<file path="src/rtl/uart_pkg.sv">
// Shared UART definitions: transmit state encoding, oversampling ratio and
// line-control character-length helpers.
package uart_pkg;

    localparam int OVERSAMPLE = 16;

    localparam logic [1:0] WLS_5 = 2'b00;
    localparam logic [1:0] WLS_6 = 2'b01;
    localparam logic [1:0] WLS_7 = 2'b10;
    localparam logic [1:0] WLS_8 = 2'b11;

    typedef enum logic [2:0] {
        IDLE   = 3'd0,
        START  = 3'd1,
        DATA   = 3'd2,
        PARITY = 3'd3,
        STOP   = 3'd4
    } tx_state_e;

    // Character length in bits (5..8) for a line-control wls field.
    function automatic logic [3:0] char_len(input logic [1:0] wls);
        return 4'd5 + {2'b00, wls};
    endfunction

endpackage

</file>
<file path="src/rtl/dff.sv">
// Generic synchronous-reset register used for FSM state storage.
module dff #(
    parameter int               WIDTH     = 1,
    parameter logic [WIDTH-1:0] RESET_VAL = '0
) (
    input  logic             i_clk,
    input  logic             i_rst,
    input  logic [WIDTH-1:0] i_d,
    output logic [WIDTH-1:0] o_q
);

    logic [WIDTH-1:0] r_q;

    always_ff @(posedge i_clk) begin
        if (i_rst) begin
            r_q <= RESET_VAL;
        end else begin
            r_q <= i_d;
        end
    end

    assign o_q = r_q;

endmodule

</file>
<file path="src/rtl/uart_transmit_shift.sv">
// Transmit datapath: character shift register, data-bit counter and parity
// generator, all loaded together when the FSM accepts a character.
module uart_transmit_shift
    import uart_pkg::*;
#(
    parameter int DATA_WIDTH = 8
) (
    input  logic                  i_clk,
    input  logic                  i_rst,
    input  logic                  i_load,
    input  logic                  i_shift,
    input  logic [DATA_WIDTH-1:0] i_data,
    input  logic [1:0]            i_wls,
    input  logic                  i_eps,
    output logic                  o_bit0,
    output logic                  o_bit1,
    output logic                  o_last_bit,
    output logic                  o_parity
);

    logic [DATA_WIDTH-1:0] r_shreg;
    logic [2:0]            r_bit_cnt;
    logic [1:0]            r_wls;
    logic                  r_parity;
    logic                  w_xor;

    // Only the bits inside the selected character length feed parity.
    always_comb begin
        w_xor = 1'b0;
        for (int i = 0; i < DATA_WIDTH; i++) begin
            if (i < int'(char_len(i_wls))) begin
                w_xor = w_xor ^ i_data[i];
            end
        end
    end

    always_ff @(posedge i_clk) begin
        if (i_rst) begin
            r_shreg   <= '0;
            r_bit_cnt <= '0;
            r_wls     <= WLS_5;
            r_parity  <= 1'b0;
        end else if (i_load) begin
            r_shreg   <= i_data;
            r_bit_cnt <= '0;
            r_wls     <= i_wls;
            r_parity  <= i_eps ? w_xor : ~w_xor;
        end else if (i_shift) begin
            r_shreg   <= r_shreg >> 1;
            r_bit_cnt <= r_bit_cnt + 3'd1;
        end
    end

    assign o_bit0     = r_shreg[0];
    assign o_bit1     = r_shreg[1];
    assign o_last_bit = ({1'b0, r_bit_cnt} == (char_len(r_wls) - 4'd1));
    assign o_parity   = r_parity;

endmodule

</file>
<file path="src/rtl/uart_transmit_fsm.sv">
// UART transmitter: accepts a character over valid/ready and serializes it as
// start, 5-8 data bits LSB first, optional parity and 1 or 2 stop bits.
module uart_transmit_fsm
    import uart_pkg::*;
#(
    parameter int OVERSAMPLE = 16,
    parameter int DATA_WIDTH = 8
) (
    input  logic                  pclk,
    input  logic                  preset,
    input  logic                  uttren,
    input  logic                  baud_tick,
    input  logic [1:0]            wls,
    input  logic                  pen,
    input  logic                  eps,
    input  logic                  stb,
    input  logic                  tx_valid,
    input  logic [DATA_WIDTH-1:0] tx_data,
    output logic                  tx_ready,
    output logic                  uart_txd,
    output logic                  tx_busy,
    output logic                  tx_done,
    output logic [2:0]            dbg_state
);

    localparam int CNT_W = $clog2(OVERSAMPLE);

    logic [2:0]       w_state_q;
    logic [2:0]       w_state_d;
    tx_state_e        w_state;
    tx_state_e        w_state_next;
    logic             w_accept;
    logic             w_bit_end;
    logic             w_shift;
    logic             w_bit0;
    logic             w_bit1;
    logic             w_last_bit;
    logic             w_parity;
    logic             w_stop_last;
    logic             w_txd_next;

    logic [CNT_W-1:0] r_tick_cnt;
    logic             r_pen;
    logic             r_stb;
    logic             r_stop_cnt;
    logic             r_txd;
    logic             r_done;

    // Handshake: a character transfers on any cycle where tx_valid and
    // tx_ready are both high; tx_ready depends only on state, uttren and
    // preset (never on tx_valid), and tx_data must be stable while valid.
    assign tx_ready  = (w_state == IDLE) && uttren && !preset;
    assign w_accept  = tx_valid && tx_ready;
    assign w_bit_end = baud_tick && (r_tick_cnt == CNT_W'(OVERSAMPLE - 1));
    assign w_shift   = uttren && (w_state == DATA) && w_bit_end;
    assign w_stop_last = w_bit_end && (!r_stb || r_stop_cnt);

    assign w_state   = tx_state_e'(w_state_q);
    assign w_state_d = w_state_next;

    dff #(
        .WIDTH     (3),
        .RESET_VAL (IDLE)
    ) u_state_ff (
        .i_clk (pclk),
        .i_rst (preset),
        .i_d   (w_state_d),
        .o_q   (w_state_q)
    );

    uart_transmit_shift #(
        .DATA_WIDTH (DATA_WIDTH)
    ) u_shift (
        .i_clk      (pclk),
        .i_rst      (preset),
        .i_load     (w_accept),
        .i_shift    (w_shift),
        .i_data     (tx_data),
        .i_wls      (wls),
        .i_eps      (eps),
        .o_bit0     (w_bit0),
        .o_bit1     (w_bit1),
        .o_last_bit (w_last_bit),
        .o_parity   (w_parity)
    );

    always_comb begin
        w_state_next = w_state;
        if (!uttren) begin
            w_state_next = IDLE;
        end else begin
            case (w_state)
                IDLE:    if (w_accept) w_state_next = START;
                START:   if (w_bit_end) w_state_next = DATA;
                DATA:    if (w_bit_end && w_last_bit) w_state_next = r_pen ? PARITY : STOP;
                PARITY:  if (w_bit_end) w_state_next = STOP;
                STOP:    if (w_stop_last) w_state_next = IDLE;
                default: w_state_next = IDLE;
            endcase
        end
    end

    // The line is registered, so it is driven from the state being entered.
    always_comb begin
        w_txd_next = 1'b1;
        case (w_state_next)
            START:   w_txd_next = 1'b0;
            DATA:    w_txd_next = w_shift ? w_bit1 : w_bit0;
            PARITY:  w_txd_next = w_parity;
            default: w_txd_next = 1'b1;
        endcase
    end

    always_ff @(posedge pclk) begin
        if (preset) begin
            r_tick_cnt <= '0;
            r_pen      <= 1'b0;
            r_stb      <= 1'b0;
            r_stop_cnt <= 1'b0;
            r_txd      <= 1'b1;
            r_done     <= 1'b0;
        end else begin
            r_txd  <= w_txd_next;
            r_done <= uttren && (w_state == STOP) && w_stop_last;

            if (w_accept || !uttren || (w_state == IDLE)) begin
                r_tick_cnt <= '0;
            end else if (baud_tick) begin
                r_tick_cnt <= w_bit_end ? '0 : r_tick_cnt + CNT_W'(1);
            end

            if (w_accept) begin
                r_pen      <= pen;
                r_stb      <= stb;
                r_stop_cnt <= 1'b0;
            end else if ((w_state == STOP) && w_bit_end) begin
                r_stop_cnt <= 1'b1;
            end
        end
    end

    assign uart_txd  = r_txd;
    assign tx_done   = r_done;
    assign tx_busy   = (w_state != IDLE);
    assign dbg_state = w_state_q;

endmodule

</file>
<file path="config.mk">
export PLATFORM = asap7
export DESIGN_NAME = uart_transmit_fsm
export DESIGN_NICKNAME = d
export VERILOG_FILES = /design/src/rtl/uart_pkg.sv /design/src/rtl/dff.sv /design/src/rtl/uart_transmit_shift.sv /design/src/rtl/uart_transmit_fsm.sv
export SDC_FILE = /design/constraint.sdc
export NUM_CORES = 1
export LEC_CHECK = 0
export ABC_AREA = 1
export BUFFER_PORTS_ARGS = -buffer_cell BUFx2_ASAP7_75t_R
export CAP_MARGIN = 10
export CORE_AREA = 2.5 2.5 11.1 11.3
export CORNER = TC
export CTS_CLUSTER_DIAMETER = 5
export DETAILED_ROUTE_END_ITERATION = 7
export DIE_AREA = 0 0 13.6 13.8
export GPL_TIMING_DRIVEN = 0
export PLACE_DENSITY = 0.59
export SLEW_MARGIN = 20
export SYNTH_ARGS = -nofsm -noshare
export SYNTH_HDL_FRONTEND = slang
export SYNTH_SLANG_ARGS = --single-unit
</file>
<file path="constraint.sdc">
# times in ps, capacitances in fF
create_clock -name pclk -period 310 [get_ports pclk]
set_clock_uncertainty 10 [all_clocks]
set_input_delay 62 -clock pclk [delete_from_list [all_inputs] [get_ports pclk]]
set_output_delay 62 -clock pclk [all_outputs]
set_load 2 [all_outputs]
</file>
# [Word level (Yosys, flattened, before mapping)]
# Cells that the tools add are included.
[word_totals] ff_bits=26 in_bits=18 elab_cells=85
[classes] n_addsub=5 n_lt_le_gt_ge=8 eq_ne=9 mux=22 bitwise=8 reduce_logical=22
[ops] op="$mux 3" n=7
[ops] op="$lt 3x4->1 const A" n=4
[ops] op="$mux 8" n=2
[ops] op="$pmux 3 s5" n=1
[ops] op="$eq 3x2->1 const B" n=4
[ops] op="$logic_and 1x1->1" n=11
[ops] op="$mux 1" n=10
[ops] op="$add 3x2->4 const A" n=2
[ops] op="$lt 1x4->1 const A" n=2
[ops] op="$lt 2x4->1 const A" n=2
[ops] op="$xor 1x1->1" n=7
[ops] op="$eq 3x1->1 const B" n=2
[ops] op="$add 4x1->4 const B" n=1
[ops] op="$eq 3x4->1" n=1
[ops] op="$eq 4x4->1 const B" n=1
[ops] op="$mux 4" n=1
[ops] op="$reduce_or 2->1" n=2
[ops] op="$sub 4x1->4 const B" n=1
[ops] op="$add 3x1->3 const B" n=1
[ops] op="$eq 3x3->1 const B" n=1
[ops] op="$logic_not 1->1" n=3
[ops] op="$logic_not 3->1" n=1
[ops] op="$logic_or 1x1->1" n=3
[ops] op="$pmux 1 s3" n=1
[ops] op="3 further kinds" n=3

# [Longest topological paths before layout]
# Gate-level depths: netlist (run 1).
[depth] word_depth=19 depth_mapped=12

# [Cells and area by module]
# Synthesis (run 1) repeated with hierarchy kept, for this count alone.
[unflattened] cells_unflattened=193 hier_area_um2=23.124
[modules_own_cells] mod="uart_transmit_shift" instances=1 cells_per_inst=90 area_each_um2=11.402 seq_area_each_um2=4.082
[modules_own_cells] mod="uart_transmit_fsm" instances=1 cells_per_inst=91 area_each_um2=10.323 seq_area_each_um2=2.624
[modules_own_cells] mod="dff" instances=1 cells_per_inst=12 area_each_um2=1.400 seq_area_each_um2=0.875

# [Worst setup path before layout (run 1)]
# No wires, ideal clock.
[synth_path] kind="reg2reg" start="register u_state_ff.r_q[1] (netlist: u_state_ff.o_q[1])" end="register u_shift.r_bit_cnt[1]" setup_ps=20.3 arrival_time_ps=247.1 required_ps=279.7 path_slack_ps=32.6 path_stages_with_launch=8 n_path_buf=0 period_less_slack_ps=277.4 cell_sequence="DFFHQNx1 INVx2 AND3x1 AND2x2 NAND2x2 INVx1 AO21x1 AND3x1"
[synth_between] elab_chain_cells=5 elab_cells_between_ends=8 classes_between="1 x eq/ne; 7 x reduce/logical"
[synth_rtl] element="from (decl)" line_no="dff.sv:12" text="logic [WIDTH-1:0] r_q;"
[synth_rtl] element="from (signal assigned)" line_no="dff.sv:18" text="r_q <= i_d;"
[synth_rtl] element="$logic_not 3->1" line_no="uart_transmit_fsm.sv:52" text="assign tx_ready = (w_state == IDLE) && uttren && !preset;"
[synth_rtl] element="$logic_and 1x1->1 (2 in a row)" line_no="uart_transmit_fsm.sv:52"
[synth_rtl] element="$logic_and 1x1->1" line_no="uart_transmit_fsm.sv:53" text="assign w_accept = tx_valid && tx_ready;"
[synth_rtl] element="$reduce_or 2->1 (no line)"
[synth_rtl] element="to (signal assigned)" line_no="uart_transmit_shift.sv:50" text="r_bit_cnt <= r_bit_cnt + 3'd1;"
[synth_rtl] element="to (decl)" line_no="uart_transmit_shift.sv:22" text="logic [2:0] r_bit_cnt;"
# Several ways; a longest one is shown, not always the timed one.
# A chain may end at the register's enable or synchronous reset.

# [Worst setup path in the final report (run 1)]
# Same ends and word-level chain as after synthesis.

==> results of run 1 <==
-- layer usage --
metal / vias to the layer above / wire (µm)
M7: - / 0
M6: 0 / 0
M5: 0 / 13
M4: 12 / 50
M3: 50 / 161
M2: 704 / 168
M1: 599 / -
-- final cells by class --
cell class | count | share of cell area
clock buffers | 4 | 0.01314
inverters | 25 | 0.04914
repair buffers | 24 | 0.06857
multi-input cells | 114 | 0.4817
plain buffers | 3 | 0.01943
well taps | 62 | 0.07086
flip-flops and latches | 26 | 0.2971
-- cell usage in the layout, fill, tap and decap left out, types with 4 or more instances in the layout --
| cell type | Yosys | final |
|---|---|---|
| AND3x1 | 8 | 8 |
| NAND2x1 | 17 | 17 |
| NOR2x1 | 13 | 13 |
| AOI21x1 | 9 | 9 |
| DFFHQNx1 | 26 | 26 |
| AND2x2 | 8 | 8 |
| OA21x2 | 15 | 15 |
| XOR2x2 | 7 | 7 |
| INVx1 | 19 | 19 |
| OR3x1 | 6 | 6 |
| INVx2 | 4 | 4 |
| BUFx2 | 0 | 27 |
| AO21x1 | 8 | 8 |
| OAI21x1 | 6 | 6 |
-- worst paths after layout --
check | depth (start not counted) | slack [ps] | from | end
worst max-delay path | 7 | 14 | u_state_ff.o_q[1] | u_shift.r_bit_cnt[1]
worst min-delay path | 3 | 15 | tx_data[7] | u_shift.r_shreg[7]
worst max register to register | 7 | 14 | u_state_ff.o_q[1] | u_shift.r_bit_cnt[1]
worst min register to register | 3 | 54 | u_shift.r_shreg[7] | u_shift.r_shreg[7]
-- tightest hold or removal path, delay by kind of cell --
family                 cells  cell delay [ps]
AO/OA/AOI/OAI              1               11
buffers and inverters      1               17
AND/OR/NAND/NOR            1                9
-- cell families after synthesis --
family	Yosys count
xor gates and xnor gates	9
DFF	26
buffers and inverters	28
and+or+nand+nor	61
AOI/OAI and AO/OA	44
-- per-stage QoR --
stage               total power (W)    util  hold WS [ps]  std cells  setup slack [ps]
floorplan                 0.0001346       -         53.20        168             32.57
global placement          0.0001423  0.3516         54.81        253             12.14
detailed placement        0.0001424  0.3516         55.69        253             11.36
CTS                       0.0001854  0.3563        0.9436        257             14.82
global route              0.0001903  0.3573         12.44        258             3.626
finish                    0.0001846  0.3573         15.39        258             14.28
-- power by group through the flow --
stage               combinational (W)   clock, W  sequential (W)
floorplan                   0.0000270          0        0.000108
global placement            0.0000345          0        0.000108
detailed placement          0.0000347          0        0.000108
CTS                         0.0000347  0.0000476        0.000103
global route                0.0000364  0.0000506        0.000103
finish                      0.0000345  0.0000469        0.000103
-- sequential cells by signal (all words and copies together) (netlist names) --
register           flops
u_shift.r_shreg        8
r_pen                  1
u_shift.r_wls          2
u_shift.r_bit_cnt      3
r_stb                  1
uart_txd               1
r_tick_cnt             4
u_shift.o_parity       1
tx_done                1
u_state_ff.o_q         3
r_stop_cnt             1
==> impl_metrics.tcl, run 1 <==
set metrics [dict create \
    cp_top_family "simple AND/OR/NAND/NOR gates" \
    worst_path_most_repeated_cell "AND3x1" \
    rows 31 \
    worstPathCellList "INVx2 -> AND3x1 -> AND2x2 -> NAND2x2 -> INVx1 -> AO21x1 -> AND3x1" \
    drv_slew 0 \
    yosysTopAreaCell "DFFHQNx1" \
    post-route-cell-area_um2 25.52 \
    via_count 1365 \
    grt_max_degree 15 \
    postRouteAntennaNets 0 \
    overflow 0 \
    seq_power_share 0.559 \
    cts_tree "done" \
    drt_iter0_markers 17 \
    dpl_cell_area_um2 25.11 \
    io_buffers 23 \
    synthTopCellsByCount "26 x DFFHQNx1, 19 x INVx1, 17 x NAND2x1, 15 x OA21x2, 13 x NOR2x1" \
    root_buffer "BUFx2" \
    synth.most_common_cell "DFFHQNx1" \
    slew_headroom 0.7789 \
    min_period_ps 295.7 \
    numCtsBuffers 3 \
    synth_top_area_frac 0.3506 \
    rsz0062_at_grt "false" \
    crit_slowest_cell "DFFHQNx1" \
    synth_flop_cell "DFFHQNx1" \
    final_nets 215 \
    synth_seq_cells 26 \
    grt.busiest_layer "M2" \
    synth_cells 168 \
    fin_tns_setup_ps 0 \
    synth_area_um2 21.62 \
    dr.pass1.iters 2 \
    tightestPinTransition_ps 70.76 \
    path_class "flop to flop" \
    path_max_fanout 7 \
    clockBufferDepth 2 \
    crit_buf_inv 2 \
    grt_pass1_vias 1339 \
    ios 25 \
    grt_usage 0.02608 \
    place.gp.congestion 0.5203 \
    worstPathArrival_ps 326 \
    synth-compound-area-share 0.2212 \
    power_leakage_nw 22.17 \
    postCtsSetupRepairBufs 0 \
    path_clk_slew_ps 46 \
    finalSetupViolCount 0 \
    cp-start-kind "flop" \
    die_area_um2 187.7 \
    clock_latency_ps 52 \
    die_h_um 13.80 \
    p_sw_w 0.00004822 \
    wl_per_cell_um 1.523 \
    seq_area_frac_synth 0.3506 \
    holdBufCountCts 0 \
    timing.final.crit_share 0.9540 \
    start_util 0.3028 \
    timing.max_cap.violations 0 \
    syn_nets 186 \
    drive_gt1_frac 0.3878 \
    via_per_inst 5.291 \
    max_stage_delay_ps 83 \
    core_um2 71.41 \
    cts_max_level 1 \
    power.internal_w 0.0001363 \
    multiInputGateArea_um2 12.29 \
    hold_path.class "primary input to flop" \
    critical_path_required_ps 340 \
    ys_warn_count 1 \
    area_growth_pct 18.00 \
    wl_um 393 \
    synth.area.top_cells "DFFHQNx1 35%, OA21x2 7.1%, NAND2x1 6.9%, NOR2x1 5.3%, XOR2x2 5.2%" \
    outcome "finished clean" \
    synth_fa_ha_area_frac 0 \
    gr-usage-m4 0.01944 \
    dpl.hpwl_um 323.3 \
    endpoint_kind "flop" \
    die_w_um 13.60 \
    drc 0 \
    seq_area_um2 7.582 \
    cts.sinks 26 \
    p_clk_frac 0.254 \
    ctsResizeCount 0 \
    switching_share 0.2613 \
    yosysUniqueCellTypes 27 \
    gr-usage-m2 0.05949 \
    avgSynthCellArea_um2 0.1287 \
    p_per_area_nw_per_um2 7234 \
    synthArstFlopShare 0 \
    diodes 0 \
    synthXorXnorAreaFrac 0.06676 \
    hold_viol 0 \
    max_freq_mhz 3382 \
    synth_comb_area_leader "simple AND/OR/NAND/NOR gates" \
    m3_usage 0.04222 \
    synth-simple-area-share 0.2805 \
    ir_drop_uv 1794 \
    pwr-share-comb 0.187 \
    nFillCells 364 \
    grt_pass1_wl_um 636 \
]
Note: power is estimated with default switching activity, not from simulation.
==> inputs of run 2 (changes only) <==
- RECOVER_POWER: default -> 50
==> run 2 against run 1 <==
Global-route usage did not move. Cell count stayed put. Die area is the same. Register-to-register slack about the same. Via count up 0.95%. Utilization shrank 0.10 points. Maximum frequency about the same. Sequential share of layout area increased by 0.085 points. Sequential power hardly changed. First-iteration DRC count is 5.9% lower. Final area decreased by 0.29%. Critical endpoint unchanged. Largest cell class unchanged.
==> impl_metrics.tcl, run 2 (synthesis results as in run 1) <==
set metrics [dict create \
    outcome "finished clean" \
    die_area_um2 187.7 \
    via_count 1378 \
    tightestPinTransition_ps 70.76 \
    timing.max_cap.violations 0 \
    rows 31 \
    grt_usage 0.02608 \
    die_w_um 13.60 \
    drc 0 \
    p_per_area_nw_per_um2 7253 \
    critical_path_required_ps 340 \
    finalSetupViolCount 0 \
    cts_max_level 1 \
    ctsResizeCount 0 \
    die_h_um 13.80 \
    cts_tree "done" \
    root_buffer "BUFx2" \
    dpl.hpwl_um 323.3 \
    grt_max_degree 15 \
    clockBufferDepth 2 \
    area_growth_pct 17.67 \
    startpoint "u_state_ff.o_q[1]" \
    rsz0062_at_grt "false" \
    holdCritStartpoint "tx_data[7]" \
    slew_headroom 0.7789 \
    fin_cells 258 \
    dp_cells 253 \
    core_um2 71.41 \
    drive_gt1_frac 0.3827 \
    final_cell_mix "28 x BUFx2, 26 x DFFHQNx1, 19 x INVx1" \
    wl_per_cell_um 1.527 \
    diodes 0 \
    io_buffers 23 \
    cp-start-kind "flop" \
    drv_slew 0 \
    place.gp.congestion 0.5203 \
    reg2reg_from "u_state_ff.o_q[1]" \
    cts.sinks 26 \
    wl_um 394 \
    start_util 0.3028 \
    hold_viol 0 \
    grt_pass1_vias 1339 \
    path_max_fanout 7 \
    ios 25 \
    ir_drop_uv 1796 \
    numCtsBuffers 3 \
    via_per_inst 5.341 \
    holdBufCountCts 0 \
    path_clk_slew_ps 47 \
    hold_path.class "primary input to flop" \
    largest_reg_flops 8 \
    min_period_ps 295.6 \
    nFillCells 366 \
    largestRegisters "u_shift.r_shreg (8), r_tick_cnt (4)" \
    postRouteAntennaNets 0 \
    max_freq_mhz 3383 \
    clock_latency_ps 52 \
    regMostFlops "u_shift.r_shreg" \
    grt_pass1_wl_um 636 \
    power_leakage_nw 22.06 \
    fin_tns_setup_ps 0 \
    worstPathArrival_ps 326 \
    overflow 0 \
    timing.final.crit_share 0.9536 \
    seq_area_um2 7.582 \
    layout_commonest_cell "BUFx2" \
    multiInputGateArea_um2 12.23 \
    final_nets 215 \
    drt_iter0_markers 16 \
    path_class "flop to flop" \
    dr.pass1.iters 2 \
    postCtsSetupRepairBufs 0 \
    endpoint_kind "flop" \
]
## run 2: cell count changes in the layout (fill, tap and decap cells not counted)
cell / delta
NOR2x2: -1
NOR2x1: +1
BUFx3: -1
BUFx2: +1
## run 2: layout make-up
class,count,share of cell area
clock buffers,4,0.01318
multi-input cells,114,0.4808
repair buffers,24,0.06877
flip-flops and latches,26,0.2980
well taps,62,0.07106
plain buffers,3,0.01891
inverters,25,0.04928
## run 2: final timing paths
check / end / slack [ps] / cells after the start
max: u_shift.r_bit_cnt[1] / 14 / 7
min: u_shift.r_shreg[7] / 15 / 3
max reg2reg: u_shift.r_bit_cnt[1] / 14 / 7
min reg2reg: u_shift.r_shreg[7] / 54 / 3
## run 2: per-layer routing
metal / wire length [µm] / global-route usage / up-vias
M4: 49 / 0.01944 / 14
M3: 160 / 0.04222 / 52
M2: 169 / 0.05949 / 713
M7: 0 / 0 / -
M5: 13 / 0.008270 / 0
M1: - / - / 599
M6: 0 / 0 / 0
## run 2: through the flow
step	hold WS, ps	utilization	cell area (µm²)	setup WS (ps)	total power [W]
5_1_grt	12.44	0.3563	25.44	3.626	0.0001900
6_report	15.18	0.3563	25.44	14.37	0.0001845
4_1_cts	0.9436	0.3563	25.44	14.82	0.0001854
2_1_floorplan	53.20	-	21.62	32.57	0.0001346
3_5_place_dp	55.69	0.3516	25.11	11.36	0.0001424
3_3_place_gp	54.81	0.3516	25.11	12.14	0.0001423
## run 2: power by group
group | switching (W) | total, W | internal, W
clock | 0.0000312 | 0.0000471 | 0.0000159
sequential | 0.00000143 | 0.000103 | 0.000102
combinational | 0.0000158 | 0.0000343 | 0.0000186
total | 0.0000483 | 0.000185 | 0.000136
## run 2: worst max-delay path, cell delays in order, from the launching register on
cell and delay [ps]:
DFFHQNx1 83, INVx2 23, AND3x1 40, AND2x2 32
NAND2x2 18, INVx1 29, AO21x1 23, AND3x1 23
==> inputs of run 3 (changes only) <==
- CORE_AREA: 2.5 2.5 11.1 11.3 -> 2.5 2.5 8.8 9
- DIE_AREA: 0 0 13.6 13.8 -> 0 0 11.3 11.5
- PLACE_DENSITY: 0.59 -> 0.79
==> run 3 against run 2 <==
Largest cell class unchanged. Sequential share of layout area up 0.79 points. Utilization rose by 29 points. Largest power group unchanged. Cell count decreased by 7.0%. First-iteration DRC count did not move.
==> impl_metrics.tcl, run 3 (synthesis results as in run 1) <==
set metrics [dict create \
    dpl.hpwl_um 331.9 \
    clockBufferDepth 2 \
    max_freq_mhz 3376 \
    drive_gt1_frac 0.3763 \
    overflow 0 \
    diodes 0 \
    wl_m4_um 30 \
    worstPathArrival_ps 324 \
    slew_headroom 0.7911 \
    place.gp.congestion 0.4873 \
    regMostFlops "u_shift.r_shreg" \
    core_um2 38.56 \
    min_period_ps 296.2 \
    rows 23 \
    layout_commonest_cell "BUFx2" \
    power_leakage_nw 21.85 \
    ctsResizeCount 0 \
    grt_usage 0.03778 \
    timing.final.crit_share 0.9555 \
    clock_latency_ps 49 \
    pwr-share-comb 0.193 \
    path_clk_slew_ps 42 \
    finalSetupViolCount 0 \
    drt_iter0_markers 16 \
    die_h_um 11.50 \
    path_max_fanout 7 \
    hold_path.class "primary input to flop" \
    wl_um 385 \
    io_buffers 23 \
    critical_path_required_ps 338 \
    fin_cells 240 \
    endpoint_kind "flop" \
    ir_drop_uv 2128 \
    via_count 1402 \
    tightestPinTransition_ps 66.85 \
    cts_max_level 1 \
    seq_power_share 0.588 \
    cts_tree "done" \
    m2_length_um 134 \
    timing.max_cap.violations 0 \
    cp-start-kind "flop" \
    dr.pass1.iters 2 \
    grt_pass1_wl_um 649 \
    outcome "finished clean" \
    rsz0062_at_grt "false" \
    cts.sinks 26 \
    final_nets 214 \
    die_area_um2 130.0 \
    power.internal_w 0.0001303 \
    dpl_worst_slack_ps 8.868 \
    m3_wirelength_um 204 \
    area_growth_pct 14.63 \
    drc 0 \
    root_buffer "BUFx2" \
    p_clk_frac 0.219 \
    start_util 0.5607 \
    finalWorstSetupSlack_ps 13.79 \
    largestRegisters "u_shift.r_shreg (8), r_tick_cnt (4)" \
    ios 25 \
    grt_pass1_vias 1471 \
    switching_share 0.2580 \
    hold_viol 0 \
    die_w_um 11.30 \
    postCtsSetupRepairBufs 0 \
    via_per_inst 5.842 \
    holdBufCountCts 0 \
    drv_slew 0 \
    postRouteAntennaNets 0 \
    fin_tns_setup_ps 0 \
    path_class "flop to flop" \
    numCtsBuffers 3 \
    dp_cells 237 \
    p_sw_w 0.00004531 \
    p_per_area_nw_per_um2 7086 \
    largest_reg_flops 8 \
    nFillCells 214 \
    grt_max_degree 14 \
    final_cell_mix "27 x BUFx2, 26 x DFFHQNx1, 19 x INVx1" \
    wl_per_cell_um 1.604 \
]
[run 3: cell count changes in the layout (fill, tap and decap cells not counted), sizes merged]
cell  previous run  this run
BUF             31        29
[run 3: final timing paths]
path                     startpoint                    to  slack, ps  cells after the start
setup / recovery  u_state_ff.o_q[1]  u_shift.r_bit_cnt[1]         14                      7
hold / removal               preset    u_shift.r_shreg[6]          6                      2
setup reg to reg  u_state_ff.o_q[1]  u_shift.r_bit_cnt[1]         14                      7
hold reg to reg       r_tick_cnt[3]         r_tick_cnt[3]         54                      2
[run 3: cell type report]
class / count / area (µm²) / area share
Timing Repair Buffer: 23 / 1.677 / 0.06765
Multi-Input combinational cell: 114 / 12.23 / 0.4935
Inverter: 25 / 1.254 / 0.05059
Sequential cell: 26 / 7.582 / 0.3059
Tap cell: 46 / 1.341 / 0.05412
Clock buffer: 3 / 0.2187 / 0.008824
Buffer: 3 / 0.4811 / 0.01941
[run 3: worst max-delay path, cell delays in order (launching register included)]
cell	delay (ps)
DFFHQNx1	81
INVx2	23
AND3x1	40
AND2x2	32
NAND2x2	18
INVx1	30
AO21x1	24
AND3x1	24
[run 3: metrics by stage]
step | cell area (µm²) | total power, W | hold slack [ps] | utilization
floorplan | 21.62 | 0.0001346 | 53.20 | -
global placement | 24.64 | 0.0001417 | 55.16 | 0.6389
detailed placement | 24.64 | 0.0001422 | 54.78 | 0.6389
CTS | 24.86 | 0.0001774 | 3.750 | 0.6446
global route | 24.79 | 0.0001810 | 3.847 | 0.6427
finish | 24.79 | 0.0001756 | 6.498 | 0.6427
[run 3: routing by layer]
metal	track usage	up-vias	part of all wire
M7	0	-	0
M4	0.01790	15	0.078
M5	0.01180	0	0.044
M2	0.06783	740	0.35
M1	-	596	-
M3	0.08431	51	0.53
M6	0	0	0
[run 3: power groups by stage]
stage	combinational, W	clock [W]	sequential, W
finish	0.0000340	0.0000385	0.000103
global route	0.0000354	0.0000423	0.000103
CTS	0.0000344	0.0000398	0.000103
detailed placement	0.0000344	0	0.000108
global placement	0.0000339	0	0.000108
floorplan	0.0000270	0	0.000108
